## config.mk

```make
export PLATFORM = ihp-sg13g2
export DESIGN_NAME = hpdmc_ctlif_seq
export DESIGN_NICKNAME = d
export VERILOG_FILES = /design/src/rtl/hpdmc_ctlif_seq.sv
export SDC_FILE = /design/constraint.sdc
export NUM_CORES = 1
export LEC_CHECK = 0
export ABC_AREA = 1
export BUFFER_PORTS_ARGS = -buffer_cell sg13g2_buf_2
export CORE_ASPECT_RATIO = 0.8
export CORE_MARGIN = 17
export CORE_UTILIZATION = 53
export DETAILED_ROUTE_END_ITERATION = 10
export PLACE_DENSITY_LB_ADDON = 0.08
export SLEW_MARGIN = 20
export SYNTH_ARGS = -nofsm -noshare
export SYNTH_HDL_FRONTEND = slang
export SYNTH_SLANG_ARGS = --single-unit
```

## constraint.sdc

```tcl
create_clock -name sys_clk -period 1.8 [get_ports sys_clk]
set_clock_uncertainty 0.05 [all_clocks]
set_input_delay 0.54 -clock sys_clk [delete_from_list [all_inputs] [get_ports sys_clk]]
set_output_delay 0.54 -clock sys_clk [all_outputs]
set_load 0.02 [all_outputs]
```

## src/rtl/hpdmc_ctlif_seq.sv

```systemverilog
// hpdmc_ctlif_seq
// CSR control interface for the HPDMC SDRAM controller. Holds the SDRAM mode
// bits, timing parameters and IDELAY control. In bypass mode it issues
// software SDRAM commands, followed by a hardware post-command wait counter.
// It can send repeated IDELAY tap pulses and reports busy/overrun status.
//
// Ports
//   sys_clk, sys_rst          clock and synchronous active-high reset
//   csr_a, csr_we, csr_di     CSR bus: [13:10] page, [2:0] register
//   csr_do                    registered read data, 1-cycle latency
//   bypass, sdram_rst,        mode control
//   sdram_cke
//   sdram_cs_n/we_n/          software command pins, active low,
//   cas_n/ras_n               one-cycle pulses
//   sdram_adr, sdram_ba       address and bank for software commands
//   tim_rp .. tim_wr          timing parameters for the controller
//   idelay_rst/ce/inc/cal     IDELAY tap control
//
// Register map (on the selected page)
//   0 CTRL rw   [0] bypass  [1] sdram_rst  [2] cke
//   1 CMD  wo   [3:0] {ras,cas,we,cs}  [4+:ADR_W] adr  next BA_W bits: ba
//               [31:24] WAIT.  Reads back {WAIT remaining, ba, adr, 4'h0}.
//   2 TIM  rw   LSB first {wr,rfc,refi,cas,rcd,rp}
//   3 IDLY wo   [0] rst  [1] ce  [2] inc  [3] cal  [15:8] pulse count N
//   4 STAT ro   [0] cmd_busy  [1] idly_busy  [2] overrun (write 1 to clear)
module hpdmc_ctlif_seq #(
  parameter logic [3:0] csr_addr = 4'h0,
  parameter int ADR_W    = 13,
  parameter int BA_W     = 2,
  parameter int REFI_W   = 11,
  parameter int REFI_RST = 620
) (
  input  logic              sys_clk,
  input  logic              sys_rst,
  input  logic [13:0]       csr_a,
  input  logic              csr_we,
  input  logic [31:0]       csr_di,
  output logic [31:0]       csr_do,
  output logic              bypass,
  output logic              sdram_rst,
  output logic              sdram_cke,
  output logic              sdram_cs_n,
  output logic              sdram_we_n,
  output logic              sdram_cas_n,
  output logic              sdram_ras_n,
  output logic [ADR_W-1:0]  sdram_adr,
  output logic [BA_W-1:0]   sdram_ba,
  output logic [2:0]        tim_rp,
  output logic [2:0]        tim_rcd,
  output logic              tim_cas,
  output logic [REFI_W-1:0] tim_refi,
  output logic [3:0]        tim_rfc,
  output logic [1:0]        tim_wr,
  output logic              idelay_rst,
  output logic              idelay_ce,
  output logic              idelay_inc,
  output logic              idelay_cal
);

  // Decrement that stops at zero instead of wrapping.
  function automatic logic [7:0] sat_dec(input logic [7:0] x);
    return (x == 8'd0) ? 8'd0 : x - 8'd1;
  endfunction

  // Timing register image, packed LSB first; unused MSBs read as zero.
  function automatic logic [31:0] pack_tim(
    input logic [2:0]        rp,
    input logic [2:0]        rcd,
    input logic              cas,
    input logic [REFI_W-1:0] refi,
    input logic [3:0]        rfc,
    input logic [1:0]        wr
  );
    logic [31:0] t;
    t                    = '0;
    t[2:0]               = rp;
    t[5:3]               = rcd;
    t[6]                 = cas;
    t[7 +: REFI_W]       = refi;
    t[7 + REFI_W +: 4]   = rfc;
    t[11 + REFI_W +: 2]  = wr;
    return t;
  endfunction

  logic        csr_selected;
  logic        wr_ctrl, wr_cmd, wr_tim, wr_idly, wr_stat;
  logic        cmd_pulse;      // command pins are low this cycle
  logic [7:0]  cmd_wait;       // post-command wait cycles remaining
  logic        cmd_busy;
  logic        cmd_accept, cmd_drop;
  logic [7:0]  idly_rem;       // ce pulses still to issue after the current one
  logic        idly_busy;
  logic        idly_accept, idly_drop;
  logic        overrun;
  logic [31:0] rd_data;
  logic        unused_bits;

  assign csr_selected = (csr_a[13:10] == csr_addr);
  assign wr_ctrl = csr_selected & csr_we & (csr_a[2:0] == 3'd0);
  assign wr_cmd  = csr_selected & csr_we & (csr_a[2:0] == 3'd1);
  assign wr_tim  = csr_selected & csr_we & (csr_a[2:0] == 3'd2);
  assign wr_idly = csr_selected & csr_we & (csr_a[2:0] == 3'd3);
  assign wr_stat = csr_selected & csr_we & (csr_a[2:0] == 3'd4);

  // The pulse cycle itself counts as busy, so WAIT=0 still blocks that cycle.
  assign cmd_busy   = cmd_pulse | (cmd_wait != 8'd0);
  assign cmd_accept = wr_cmd & ~cmd_busy;
  assign cmd_drop   = wr_cmd &  cmd_busy;

  assign idly_busy   = idelay_ce | (idly_rem != 8'd0);
  assign idly_accept = wr_idly & csr_di[1] & ~idly_busy;
  assign idly_drop   = wr_idly & csr_di[1] &  idly_busy;

  assign unused_bits = ^{csr_a[9:3], csr_di};

  always_comb begin
    rd_data = '0;
    case (csr_a[2:0])
      3'd0: rd_data[2:0] = {sdram_cke, sdram_rst, bypass};
      3'd1: begin
        rd_data[4 +: ADR_W]        = sdram_adr;
        rd_data[4 + ADR_W +: BA_W] = sdram_ba;
        rd_data[31:24]             = cmd_wait;
      end
      3'd2: rd_data = pack_tim(tim_rp, tim_rcd, tim_cas, tim_refi, tim_rfc, tim_wr);
      3'd4: rd_data[2:0] = {overrun, idly_busy, cmd_busy};
      default: rd_data = '0;
    endcase
  end

  always_ff @(posedge sys_clk) begin
    if (sys_rst) begin
      csr_do      <= '0;
      bypass      <= 1'b1;
      sdram_rst   <= 1'b1;
      sdram_cke   <= 1'b0;
      sdram_cs_n  <= 1'b1;
      sdram_we_n  <= 1'b1;
      sdram_cas_n <= 1'b1;
      sdram_ras_n <= 1'b1;
      sdram_adr   <= '0;
      sdram_ba    <= '0;
      tim_rp      <= 3'd2;
      tim_rcd     <= 3'd2;
      tim_cas     <= 1'b0;
      tim_refi    <= REFI_W'(REFI_RST);
      tim_rfc     <= 4'd6;
      tim_wr      <= 2'd2;
      idelay_rst  <= 1'b0;
      idelay_ce   <= 1'b0;
      idelay_inc  <= 1'b0;
      idelay_cal  <= 1'b0;
      cmd_pulse   <= 1'b0;
      cmd_wait    <= '0;
      idly_rem    <= '0;
      overrun     <= 1'b0;
    end else begin
      csr_do <= csr_selected ? rd_data : 32'd0;

      if (wr_ctrl) begin
        bypass    <= csr_di[0];
        sdram_rst <= csr_di[1];
        sdram_cke <= csr_di[2];
      end

      if (wr_tim) begin
        tim_rp   <= csr_di[2:0];
        tim_rcd  <= csr_di[5:3];
        tim_cas  <= csr_di[6];
        tim_refi <= csr_di[7 +: REFI_W];
        tim_rfc  <= csr_di[7 + REFI_W +: 4];
        tim_wr   <= csr_di[11 + REFI_W +: 2];
      end

      // Command pins idle high unless a write was accepted on the previous
      // cycle; a write is accepted only when idle, so one write -> one pulse.
      sdram_cs_n  <= 1'b1;
      sdram_we_n  <= 1'b1;
      sdram_cas_n <= 1'b1;
      sdram_ras_n <= 1'b1;
      if (cmd_accept) begin
        sdram_cs_n  <= ~csr_di[0];
        sdram_we_n  <= ~csr_di[1];
        sdram_cas_n <= ~csr_di[2];
        sdram_ras_n <= ~csr_di[3];
        sdram_adr   <= csr_di[4 +: ADR_W];
        sdram_ba    <= csr_di[4 + ADR_W +: BA_W];
        cmd_pulse   <= 1'b1;
        cmd_wait    <= csr_di[31:24];
      end else begin
        cmd_pulse <= 1'b0;
        // Wait countdown starts only once the pulse cycle is over.
        if (!cmd_pulse)
          cmd_wait <= sat_dec(cmd_wait);
      end

      idelay_rst <= wr_idly & csr_di[0];
      if (wr_idly)
        idelay_cal <= csr_di[3];

      // Pulse train: ce high, one idle cycle, ce high ... until idly_rem is 0.
      if (idly_accept) begin
        idelay_ce  <= 1'b1;
        idelay_inc <= csr_di[2];
        idly_rem   <= sat_dec(csr_di[15:8]);
      end else if (idelay_ce) begin
        idelay_ce <= 1'b0;
      end else if (idly_rem != 8'd0) begin
        idelay_ce <= 1'b1;
        idly_rem  <= sat_dec(idly_rem);
      end

      // Set has priority over the software clear.
      if (cmd_drop | idly_drop)
        overrun <= 1'b1;
      else if (wr_stat & csr_di[2])
        overrun <= 1'b0;
    end
  end

endmodule
```

==> flow_metrics.tcl, run 1 <==
set metrics [dict create \
    violations "max-fanout violations" \
    port-buffer-count 123 \
    synth_comb_area_leader "compound AO/OA/AOI/OAI gates" \
    synth_area_per_cell_um2 17.15 \
    n_fill_cell 715 \
    drcViolationCount 0 \
    clockRootBuffer "buf_4" \
    drt_iter0_drc 195 \
    ff2ff_setup_slack_ps 190 \
    cts_sinks 100 \
    muxShareOfSynthArea_pct 0 \
    hold_viol 0 \
    antenna_found_initial 0 \
    synthTopCellsByCount "dfrbpq_1, a21oi_1, o21ai_1" \
    worst_pin_slew_ps 288.7 \
    synthToLayoutAreaGrowth_pct 30.62 \
    die_area_mm2 0.02484 \
    grt_pass1_wl_um 26590 \
    synthXorXnorAreaFrac_pct 1.438 \
    setup_tns_ps 0 \
    maxSlewHeadroom_pct 88.49 \
    hp-start "tim_rcd[0]$_SDFFE_PP0P_" \
    period_minus_slack_ps 1607 \
    cp_max_fo 8 \
    htreeDepth 4 \
    numCtsBuffers 17 \
    setup_viol_count_final 0 \
    hold_path_end "csr_do[3]$_SDFF_PP0_" \
    ys_ff_latch 100 \
    grt_max_degree 17 \
    start_util_pct 55.58 \
    first_global_vias 4080 \
    yosysSeqAreaShare_pct 60.67 \
    critical_path_arrival_ps 1770 \
    synthFlopType "dfrbpq_1" \
    core_mm2 0.01453 \
    clockBufferDepth 2 \
    synth.cell_area_mm2 0.008076 \
    cts_resized 0 \
    fanout_violations 1 \
    grtUsageTotal_pct 9.222 \
    fp.dieH_um 144.4 \
    rsz0062_at_grt "no" \
    cts_hold_buf 0 \
    vias 3871 \
    firstDrtPassIters 4 \
    pwr_density_cell_mw_per_mm2 489.8 \
    synth_simple_gate_area_share_pct 13.19 \
    yosysWarnings 1 \
    peakVddDrop_mv 5.701 \
    cts_tree "built" \
    rr_worst_depth 12 \
    criticalPathCategory "flip-flop to flip-flop" \
    num-nets-final 781 \
    wl_per_cell_um 22.96 \
    fmax_ghz 0.6224 \
    synth_area_leaders "dfrbpq_1, a21oi_1, o21ai_1" \
    postCtsSetupRepairBufs 0 \
    syn-instance-count 471 \
    dp_cells 713 \
    outcome "finished with violations" \
    end_kind "flip-flop" \
    insertedDiodeCount 0 \
    cp.required_ps 1960 \
    cellLeakagePower_nw 298.7 \
    cts.clk_slew.worst_paths_ps 40 \
    via_per_inst 5.217 \
    synth_top_area_share_pct 60.67 \
    yosysMostFrequentCell "dfrbpq_1" \
    ys_types 30 \
    start_kind "flip-flop" \
    r2r-start "idly_rem[0]$_SDFFE_PP0P_" \
    die_x_um 172.0 \
    taps 0 \
    gp_congestion 0.5305 \
    hold_path_depth 2 \
    final_layout_size_suffix_gt1_share_pct 23.05 \
    slew_violations 0 \
    fin_cells 742 \
    reg2reg_to "idly_rem[7]$_SDFFE_PP0P_" \
    io-pin-count 131 \
    dpl_cell_area_mm2 0.01009 \
    finalWirelength_um 17030 \
    hp-class "flip-flop to flip-flop" \
    clock_latency_ps 340 \
    core.rowCount 28 \
    drv_cap 0 \
    final_area_mm2 0.01055 \
    synth_compound_area_share_pct 18.33 \
    ant_nets 0 \
    yosysTopAreaCell "dfrbpq_1" \
    fin_crit_sh_pct 89.26 \
    grt_remaining_overflow 0 \
    place_hpwl_um 13510 \
]
==> routing by layer <==
| metal | routed length (um) | up-vias | part of all wire (%) | global-route usage, % |
|---|---|---|---|---|
| Metal5 | 0 | - | 0 | 0 |
| Metal4 | 313 | 0 | 1.8 | 0 |
| Metal3 | 7461 | 59 | 44 | 14.72 |
| Metal2 | 9259 | 1732 | 54 | 22.91 |
| Metal1 | - | 2080 | - | - |
==> worst max path at each step <==
stage	from	end	cells past startpoint
2_1_floorplan	csr_a[10]	idly_rem[6]$_SDFFE_PP0P_	11
3_3_place_gp	csr_a[10]	idly_rem[3]$_SDFFE_PP0P_	11
3_5_place_dp	csr_a[10]	idly_rem[3]$_SDFFE_PP0P_	11
4_1_cts	idly_rem[0]$_SDFFE_PP0P_	idly_rem[7]$_SDFFE_PP0P_	12
5_1_grt	idly_rem[0]$_SDFFE_PP0P_	idly_rem[1]$_SDFFE_PP0P_	12
6_report	idly_rem[0]$_SDFFE_PP0P_	idly_rem[7]$_SDFFE_PP0P_	12
==> stage by stage <==
step | utilization [%] | hold slack [ps] | setup slack, ps | power, W
floorplan | - | 226.6 | 240.2 | 0.003732
global placement | 69.46 | 224.4 | 53.72 | 0.003893
detailed placement | 69.46 | 237.5 | -1.077 | 0.003938
CTS | 72.60 | 243.5 | 212.9 | 0.005178
global route | 72.60 | 257.0 | 64.71 | 0.005396
finish | 72.60 | 247.3 | 193.4 | 0.005167
==> power breakdown <==
part           total, W  internal, W  switching, W
clock network   0.00125     0.000691      0.000555
logic          0.000737     0.000279      0.000458
registers       0.00318      0.00312     0.0000681
total           0.00517      0.00409       0.00108
==> cells by family after synthesis <==
| kind of cell | count (synthesis) |
|---|---|
| AO/OA/AOI/OAI | 156 |
| XOR/XNOR | 8 |
| buffers and inverters | 78 |
| flip-flops | 100 |
| other | 1 |
| AND/OR/NAND/NOR | 128 |
==> flip-flops by register name, indices dropped and copies added, names as in the netlist, 2 cells and up <==
name and count:
csr_do 32, sdram_adr 13, tim_refi 11, cmd_wait 8
idly_rem 8, tim_rfc 4, tim_rcd 3, tim_rp 3
sdram_ba 2, tim_wr 2
==> cell usage in the layout (no fill, tap or decap), types with 2 or more instances in the layout <==
cell and count:
nor2_2 7, tiehi 100, nand2_2 4, a21o_1 7, nand3_1 9, nor2_1 47
a22oi_1 19, buf_8 20, inv_1 67, buf_1 29, buf_2 130, nor3_1 3
xnor2_1 8, inv_2 3, nand2b_1 2, nand2_1 40, nor2b_2 2, dfrbpq_1 100
nand4_1 2, o21ai_1 63, a21oi_1 66, nor2b_1 6
==> cell type report <==
cell class              instances  area, um^2  area share (%)
flip-flops and latches        100        4899           46.44
multi-input cells             292        2662           25.23
repair buffers                163        1484           14.07
tie cells                     100       725.8           6.880
clock buffers                  17       391.9           3.715
inverters                      58       321.1           3.044
clock inverters                12       65.32          0.6192
==> worst max-delay path: stages, from the launching register on <==
cell	delay [ps]
dfrbpq_1	210
nor2_2	100
nand2_2	90
nor2_2	90
nand2b_2	80
nor2_2	90
nand2_2	70
nor2_2	170
nand2_2	120
nor2_2	120
buf_8	110
nand3b_1	110
a21oi_1	80
(Power assumes the default switching activity.)
==> run 2, diff against run 1 <==
Settings changed: CORE_MARGIN 17 to 30.
==> run 2 against run 1 <==
Against the previous run:
- the run still ends with max-fanout violations unresolved
- flip-flop and latch count stayed put
- register-to-register slack worse by 50 ps
- sequential share of layout area is 0.19 points lower
- sequential power barely moved
- total power hardly changed
- die area up 36%
- critical path type unchanged
- highest routed layer unchanged
==> flow_metrics.tcl, run 2 (synthesized netlist as in run 1, its figures left out) <==
set metrics [dict create \
    outcome "finished with violations" \
    violations "max-fanout violations" \
    first_global_vias 3930 \
    peakVddDrop_mv 6.295 \
    cts_hold_buf 0 \
    num-nets-final 786 \
    ff2ff_setup_slack_ps 140 \
    hold_viol 0 \
    fp.dieH_um 170.4 \
    port-buffer-count 123 \
    largest_reg_flops 32 \
    dp_cells 716 \
    top_register "csr_do" \
    final_util_pct 70.14 \
    firstDrtPassIters 4 \
    grt_pass1_wl_um 27260 \
    wl_metal3_um 8214 \
    fanout_violations 1 \
    cts_tree "built" \
    pwr_density_cell_mw_per_mm2 487.5 \
    cp.depth 11 \
    r2r-start "cmd_wait[0]$_SDFFE_PP0P_" \
    dpl_cell_area_mm2 0.01012 \
    via_per_inst 5.123 \
    criticalPathCategory "flip-flop to flip-flop" \
    drcViolationCount 0 \
    worst_pin_slew_ps 273.8 \
    slew_violations 0 \
    clockBufferDepth 2 \
    setup_viol_count_final 0 \
    cts.clk_slew.worst_paths_ps 40 \
    worst_path_dominant_cell_family "buffers and inverters" \
    worstPathCellList "nor2_2 -> nand4_1 -> buf_2 -> nor4_2 -> nand2_2 -> nor2b_2 -> buf_8 -> buf_8 -> buf_1 -> buf_1 -> a21oi_1" \
    drt_iter0_drc 226 \
    grt_remaining_overflow 0 \
    finalWirelength_um 18240 \
    place_hpwl_um 14870 \
    wl_metal2_um 9663 \
    antenna_found_initial 0 \
    cts_sinks 100 \
    vias 3827 \
    critical_path_arrival_ps 1820 \
    final_area_mm2 0.01059 \
    fin_cells 747 \
    hold_path_end "csr_do[3]$_SDFF_PP0_" \
    core.rowCount 29 \
    p_clk_share_pct 24.2 \
    synthToLayoutAreaGrowth_pct 31.16 \
    grt_max_degree 17 \
    setup_tns_ps 0 \
    final_cell_mix "buf_2, dfrbpq_1, tiehi, inv_1, a21oi_1" \
    end_kind "flip-flop" \
    fmax_ghz 0.6029 \
    combPwrFrac_pct 14.2 \
    cp.required_ps 1970 \
    crit_slowest_cell "dfrbpq_1" \
    period_minus_slack_ps 1659 \
    hold_path_depth 2 \
    core_mm2 0.01510 \
    start_kind "flip-flop" \
    insertedDiodeCount 0 \
    reg2reg_to "sdram_adr[9]$_SDFFE_PP0P_" \
    io-pin-count 131 \
    maxSlewHeadroom_pct 89.08 \
    final_common_cell "buf_2" \
    drv_cap 0 \
    clock_latency_ps 340 \
    wl_metal4_um 361 \
    wl_per_cell_um 24.42 \
    gp_congestion 0.5680 \
    cellLeakagePower_nw 339.9 \
    rsz0062_at_grt "no" \
    slowest_delay_ps 210 \
    hp-class "flip-flop to flip-flop" \
    rr_worst_depth 11 \
    die_area_mm2 0.03374 \
    cp_max_fo 8 \
    htreeDepth 4 \
    largest_registers "csr_do: 32 flops, sdram_adr: 13 flops, tim_refi: 11 flops" \
    p_int_w 0.004097 \
    swShare_pct 20.64 \
    worstPathBufferInverterCount 5 \
    hp-start "tim_rcd[0]$_SDFFE_PP0P_" \
    clockRootBuffer "buf_4" \
    numCtsBuffers 17 \
    ant_nets 0 \
    die_x_um 198.0 \
    grtUsageTotal_pct 7.265 \
    final_layout_size_suffix_gt1_share_pct 23.03 \
    taps 0 \
    p_sw_w 0.001066 \
    seqPwrFrac_pct 61.6 \
    fin_crit_sh_pct 92.14 \
    whs_ps 240.7 \
    start_util_pct 53.48 \
    n_fill_cell 739 \
]
## run 2: cell count changes in the layout (fill, tap and decap cells not counted)
cell / change
buf_1: +4
buf_4: +1
## run 2: final cells by class
class	count	area [um^2]	area share, %
flip-flops and latches	100	4899	46.25
multi-input cells	292	2662	25.13
repair buffers	168	1528	14.42
tie cells	100	725.8	6.852
clock buffers	17	391.9	3.700
inverters	58	321.1	3.032
clock inverters	12	65.32	0.6166
## run 2: worst max-delay path by stage
stage	start	endpoint
global placement	csr_a[10]	idly_rem[2]$_SDFFE_PP0P_
floorplan	csr_a[10]	idly_rem[6]$_SDFFE_PP0P_
detailed placement	csr_a[12]	sdram_adr[9]$_SDFFE_PP0P_
CTS	cmd_wait[0]$_SDFFE_PP0P_	sdram_adr[8]$_SDFFE_PP0P_
finish	cmd_wait[0]$_SDFFE_PP0P_	sdram_adr[9]$_SDFFE_PP0P_
global route	cmd_wait[1]$_SDFFE_PP0P_	sdram_adr[8]$_SDFFE_PP0P_
## run 2: repair_timing
item                                    CTS  global route
endpoints found under the setup margin    0             4
setup buffers                             0             2
resized for setup                         0             0
## run 2: worst min-delay path, cell delays in order, from the launching register on
cell and delay (ps):
dfrbpq_1 190, inv_1 30, nor2_1 30
## run 2: metrics by stage
step / total power, W / worst slack (ps)
2_1_floorplan: 0.003732 / 240.2
3_3_place_gp: 0.003894 / 75.86
3_5_place_dp: 0.003915 / -118.0
4_1_cts: 0.005160 / 70.84
5_1_grt: 0.005374 / 35.77
6_report: 0.005163 / 141.4
## run 2: routing by layer
layer   up-vias  track usage, %  part of all wire [%]
Metal1     2089               -                     -
Metal2     1669           18.01                    53
Metal3       69           11.72                    45
Metal4        0               0                   2.0
Metal5        -               0                     0
## run 2: power by group through the flow
stage	clock, W	combinational [W]	sequential, W
final	0.00125	0.000733	0.00318
after global routing	0.00135	0.000834	0.00319
after CTS	0.00128	0.000706	0.00318
after detailed placement	0	0.000703	0.00321
after global placement	0	0.000685	0.00321
after floorplan	0	0.000525	0.00321
==> run 3, diff against run 2 <==
Settings changed: ABC_AREA 1 to 0, GPL_TIMING_DRIVEN set to 0.
==> run 3 against run 2 <==
Against the previous run:
- the run still ends with max-fanout violations unresolved
- cell count is 3.5% lower
- via count is 4.6% higher
- worst setup slack worse by 62 ps
- die area is 2.1% higher
- sequential power is 2% lower
- register-to-register slack better by 30 ps
- total power is 10% higher
- count of clock-buffer cells in the layout stayed put
==> flow_metrics.tcl, run 3 <==
set metrics [dict create \
    outcome "finished with violations" \
    violations "max-fanout violations" \
    pwr_density_cell_mw_per_mm2 508.6 \
    largest_reg_flops 32 \
    ys_ff_latch 100 \
    vias 4002 \
    period_minus_slack_ps 1720 \
    numCtsBuffers 17 \
    end_kind "flip-flop" \
    cts_sinks 100 \
    cellLeakagePower_nw 325.8 \
    cts_hold_buf 0 \
    final_cell_mix "buf_2, dfrbpq_1, tiehi, nand2_1, a21oi_1" \
    firstDrtPassIters 5 \
    clockBufferDepth 2 \
    synth_top_area_share_pct 58.79 \
    worst_pin_slew_ps 355.1 \
    wl_metal2_um 11210 \
    start_kind "input pin" \
    wl_metal4_um 796 \
    maxSlewHeadroom_pct 85.84 \
    slew_violations 0 \
    crit_top_cell "buf_2" \
    setup_viol_count_final 0 \
    crit_slowest_cell "nor4_2" \
    grt_pass1_wl_um 30800 \
    insertedDiodeCount 0 \
    syn-instance-count 447 \
    wl_per_cell_um 29.24 \
    multi_input_area_mm2 0.003153 \
    io-pin-count 131 \
    gp_congestion 0.5663 \
    finalWirelength_um 21080 \
    wl_metal3_um 9029 \
    slowest_delay_ps 190 \
    grt_max_degree 17 \
    final_area_mm2 0.01120 \
    seqPwrFrac_pct 54.6 \
    p_int_w 0.004614 \
    via_per_inst 5.551 \
    dpl_cell_area_mm2 0.01031 \
    top_register "csr_do" \
    yosysMostFrequentCell "dfrbpq_1" \
    worst_path_dominant_cell_family "buffers and inverters" \
    final_common_cell "buf_2" \
    die_x_um 200.2 \
    fp.dieH_um 172.2 \
    cp.required_ps 1900 \
    p_clk_share_pct 35.7 \
    place_hpwl_um 16530 \
    hold_viol 0 \
    yosysTopAreaCell "dfrbpq_1" \
    synthTopCellsByCount "dfrbpq_1, nand2_1, a21oi_1" \
    fanout_violations 1 \
    regArea_mm2 0.004899 \
    peakVddDrop_mv 11.59 \
    antenna_found_initial 0 \
    p_sw_w 0.001081 \
    fin_crit_sh_pct 95.57 \
    grtUsageTotal_pct 8.261 \
    swShare_pct 18.98 \
    fmax_ghz 0.5813 \
    ant_nets 0 \
    core_mm2 0.01531 \
    drt_iter0_drc 248 \
    criticalPathCategory "input pin to flip-flop" \
    worstPathBufferInverterCount 7 \
    synth.cell_area_mm2 0.008334 \
    yosysWarnings 1 \
    rsz0062_at_grt "no" \
    port-buffer-count 122 \
    die_area_mm2 0.03446 \
    start_util_pct 54.43 \
    final_util_pct 73.12 \
    taps 0 \
    cts_tree "built" \
    clock_latency_ps 300 \
    combPwrFrac_pct 9.7 \
    worstPathCellList "buf_2 -> nor4_2 -> buf_2 -> buf_2 -> nand2b_1 -> buf_1 -> buf_2 -> buf_1 -> buf_2 -> nor2_1" \
    hp-class "flip-flop to flip-flop" \
    largest_registers "csr_do: 32 flops, sdram_adr: 13 flops, tim_refi: 11 flops" \
    synth_area_leaders "dfrbpq_1, nand2_1, a21oi_1" \
    grt_remaining_overflow 0 \
    synth_area_per_cell_um2 18.64 \
    htreeDepth 4 \
    drcViolationCount 0 \
    core.rowCount 29 \
    synthFlopType "dfrbpq_1" \
    clockRootBuffer "buf_8" \
    cts.clk_slew.worst_paths_ps 30 \
    drv_cap 0 \
    first_global_vias 4111 \
    ys_types 36 \
    critical_path_arrival_ps 1820 \
    cp_max_fo 8 \
    num-nets-final 760 \
    yosysSeqAreaShare_pct 58.79 \
    n_fill_cell 710 \
    final_layout_size_suffix_gt1_share_pct 26.21 \
    synthToLayoutAreaGrowth_pct 34.36 \
]
-- run 3: per-layer routing --
layer / vias to the layer above / global-route usage [%] / part of all wire (%)
Metal1: 2063 / - / -
Metal2: 1793 / 21.49 / 53
Metal3: 142 / 12.58 / 43
Metal4: 4 / 0 / 3.8
Metal5: - / 0 / 0.20
-- run 3: logic make-up (layout without fill, tap and decap cells) --
family	Yosys count	in the layout	synth area share, %
buffers and inverters	33	208	3.397
DFF	100	100	58.79
AOI/OAI and AO/OA	89	89	11.36
other	1	100	0.08710
muxes	16	16	3.549
and+or+nand+nor	204	204	22.12
xor gates and xnor gates	4	4	0.6968
-- run 3: power groups by stage --
stage / Sequential (W) / Combinational (W) / Clock, W
CTS: 0.00311 / 0.000537 / 0.00207
finish: 0.00311 / 0.000550 / 0.00204
global route: 0.00312 / 0.000610 / 0.00214
detailed placement: 0.00314 / 0.000529 / 0
floorplan: 0.00312 / 0.000373 / 0
global placement: 0.00313 / 0.000503 / 0
-- run 3: area by class of cell --
type,instances,share of cell area (%)
clock buffer,17,6.693
tie,100,6.482
clock inverter,12,0.5834
sequential,100,43.75
inverter,9,0.4375
timing repair buffer,147,11.83
multi-input combinational,313,28.16
buffer,23,2.058
-- run 3: stage by stage --
stage	hold slack, ps	TNS, ps	power [W]	std cells	setup slack [ps]
after floorplan	225.2	0	0.003497	546	49.16
after global placement	220.3	-12240	0.003634	668	-285.3
after detailed placement	223.8	-25940	0.003664	689	-858.6
after CTS	233.0	0	0.005710	720	11.54
after global routing	243.2	0	0.005867	721	18.96
final	230.7	0	0.005695	721	79.82
-- run 3: path summary, 6_finish.rpt --
| kind | startpoint | to | slack (ps) | cells after the start |
|---|---|---|---|---|
| max | csr_a[12] | csr_do[9]$_SDFF_PP0_ | 80 | 10 |
| min | tim_rfc[1]$_SDFFE_PP1P_ | csr_do[19]$_SDFF_PP0_ | 230 | 1 |
| max reg2reg | cmd_wait[0]$_SDFFE_PP0P_ | sdram_adr[7]$_SDFFE_PP0P_ | 170 | 8 |
| min reg2reg | tim_rfc[1]$_SDFFE_PP1P_ | csr_do[19]$_SDFF_PP0_ | 230 | 1 |
-- run 3: timing repair --
action	4_1_cts	5_1_grt
endpoints found under the hold margin	0	0
endpoints found under the setup margin	31	27
pin swaps	2	2
setup buffers	3	1
resized for setup	8	8
cloned	0	0
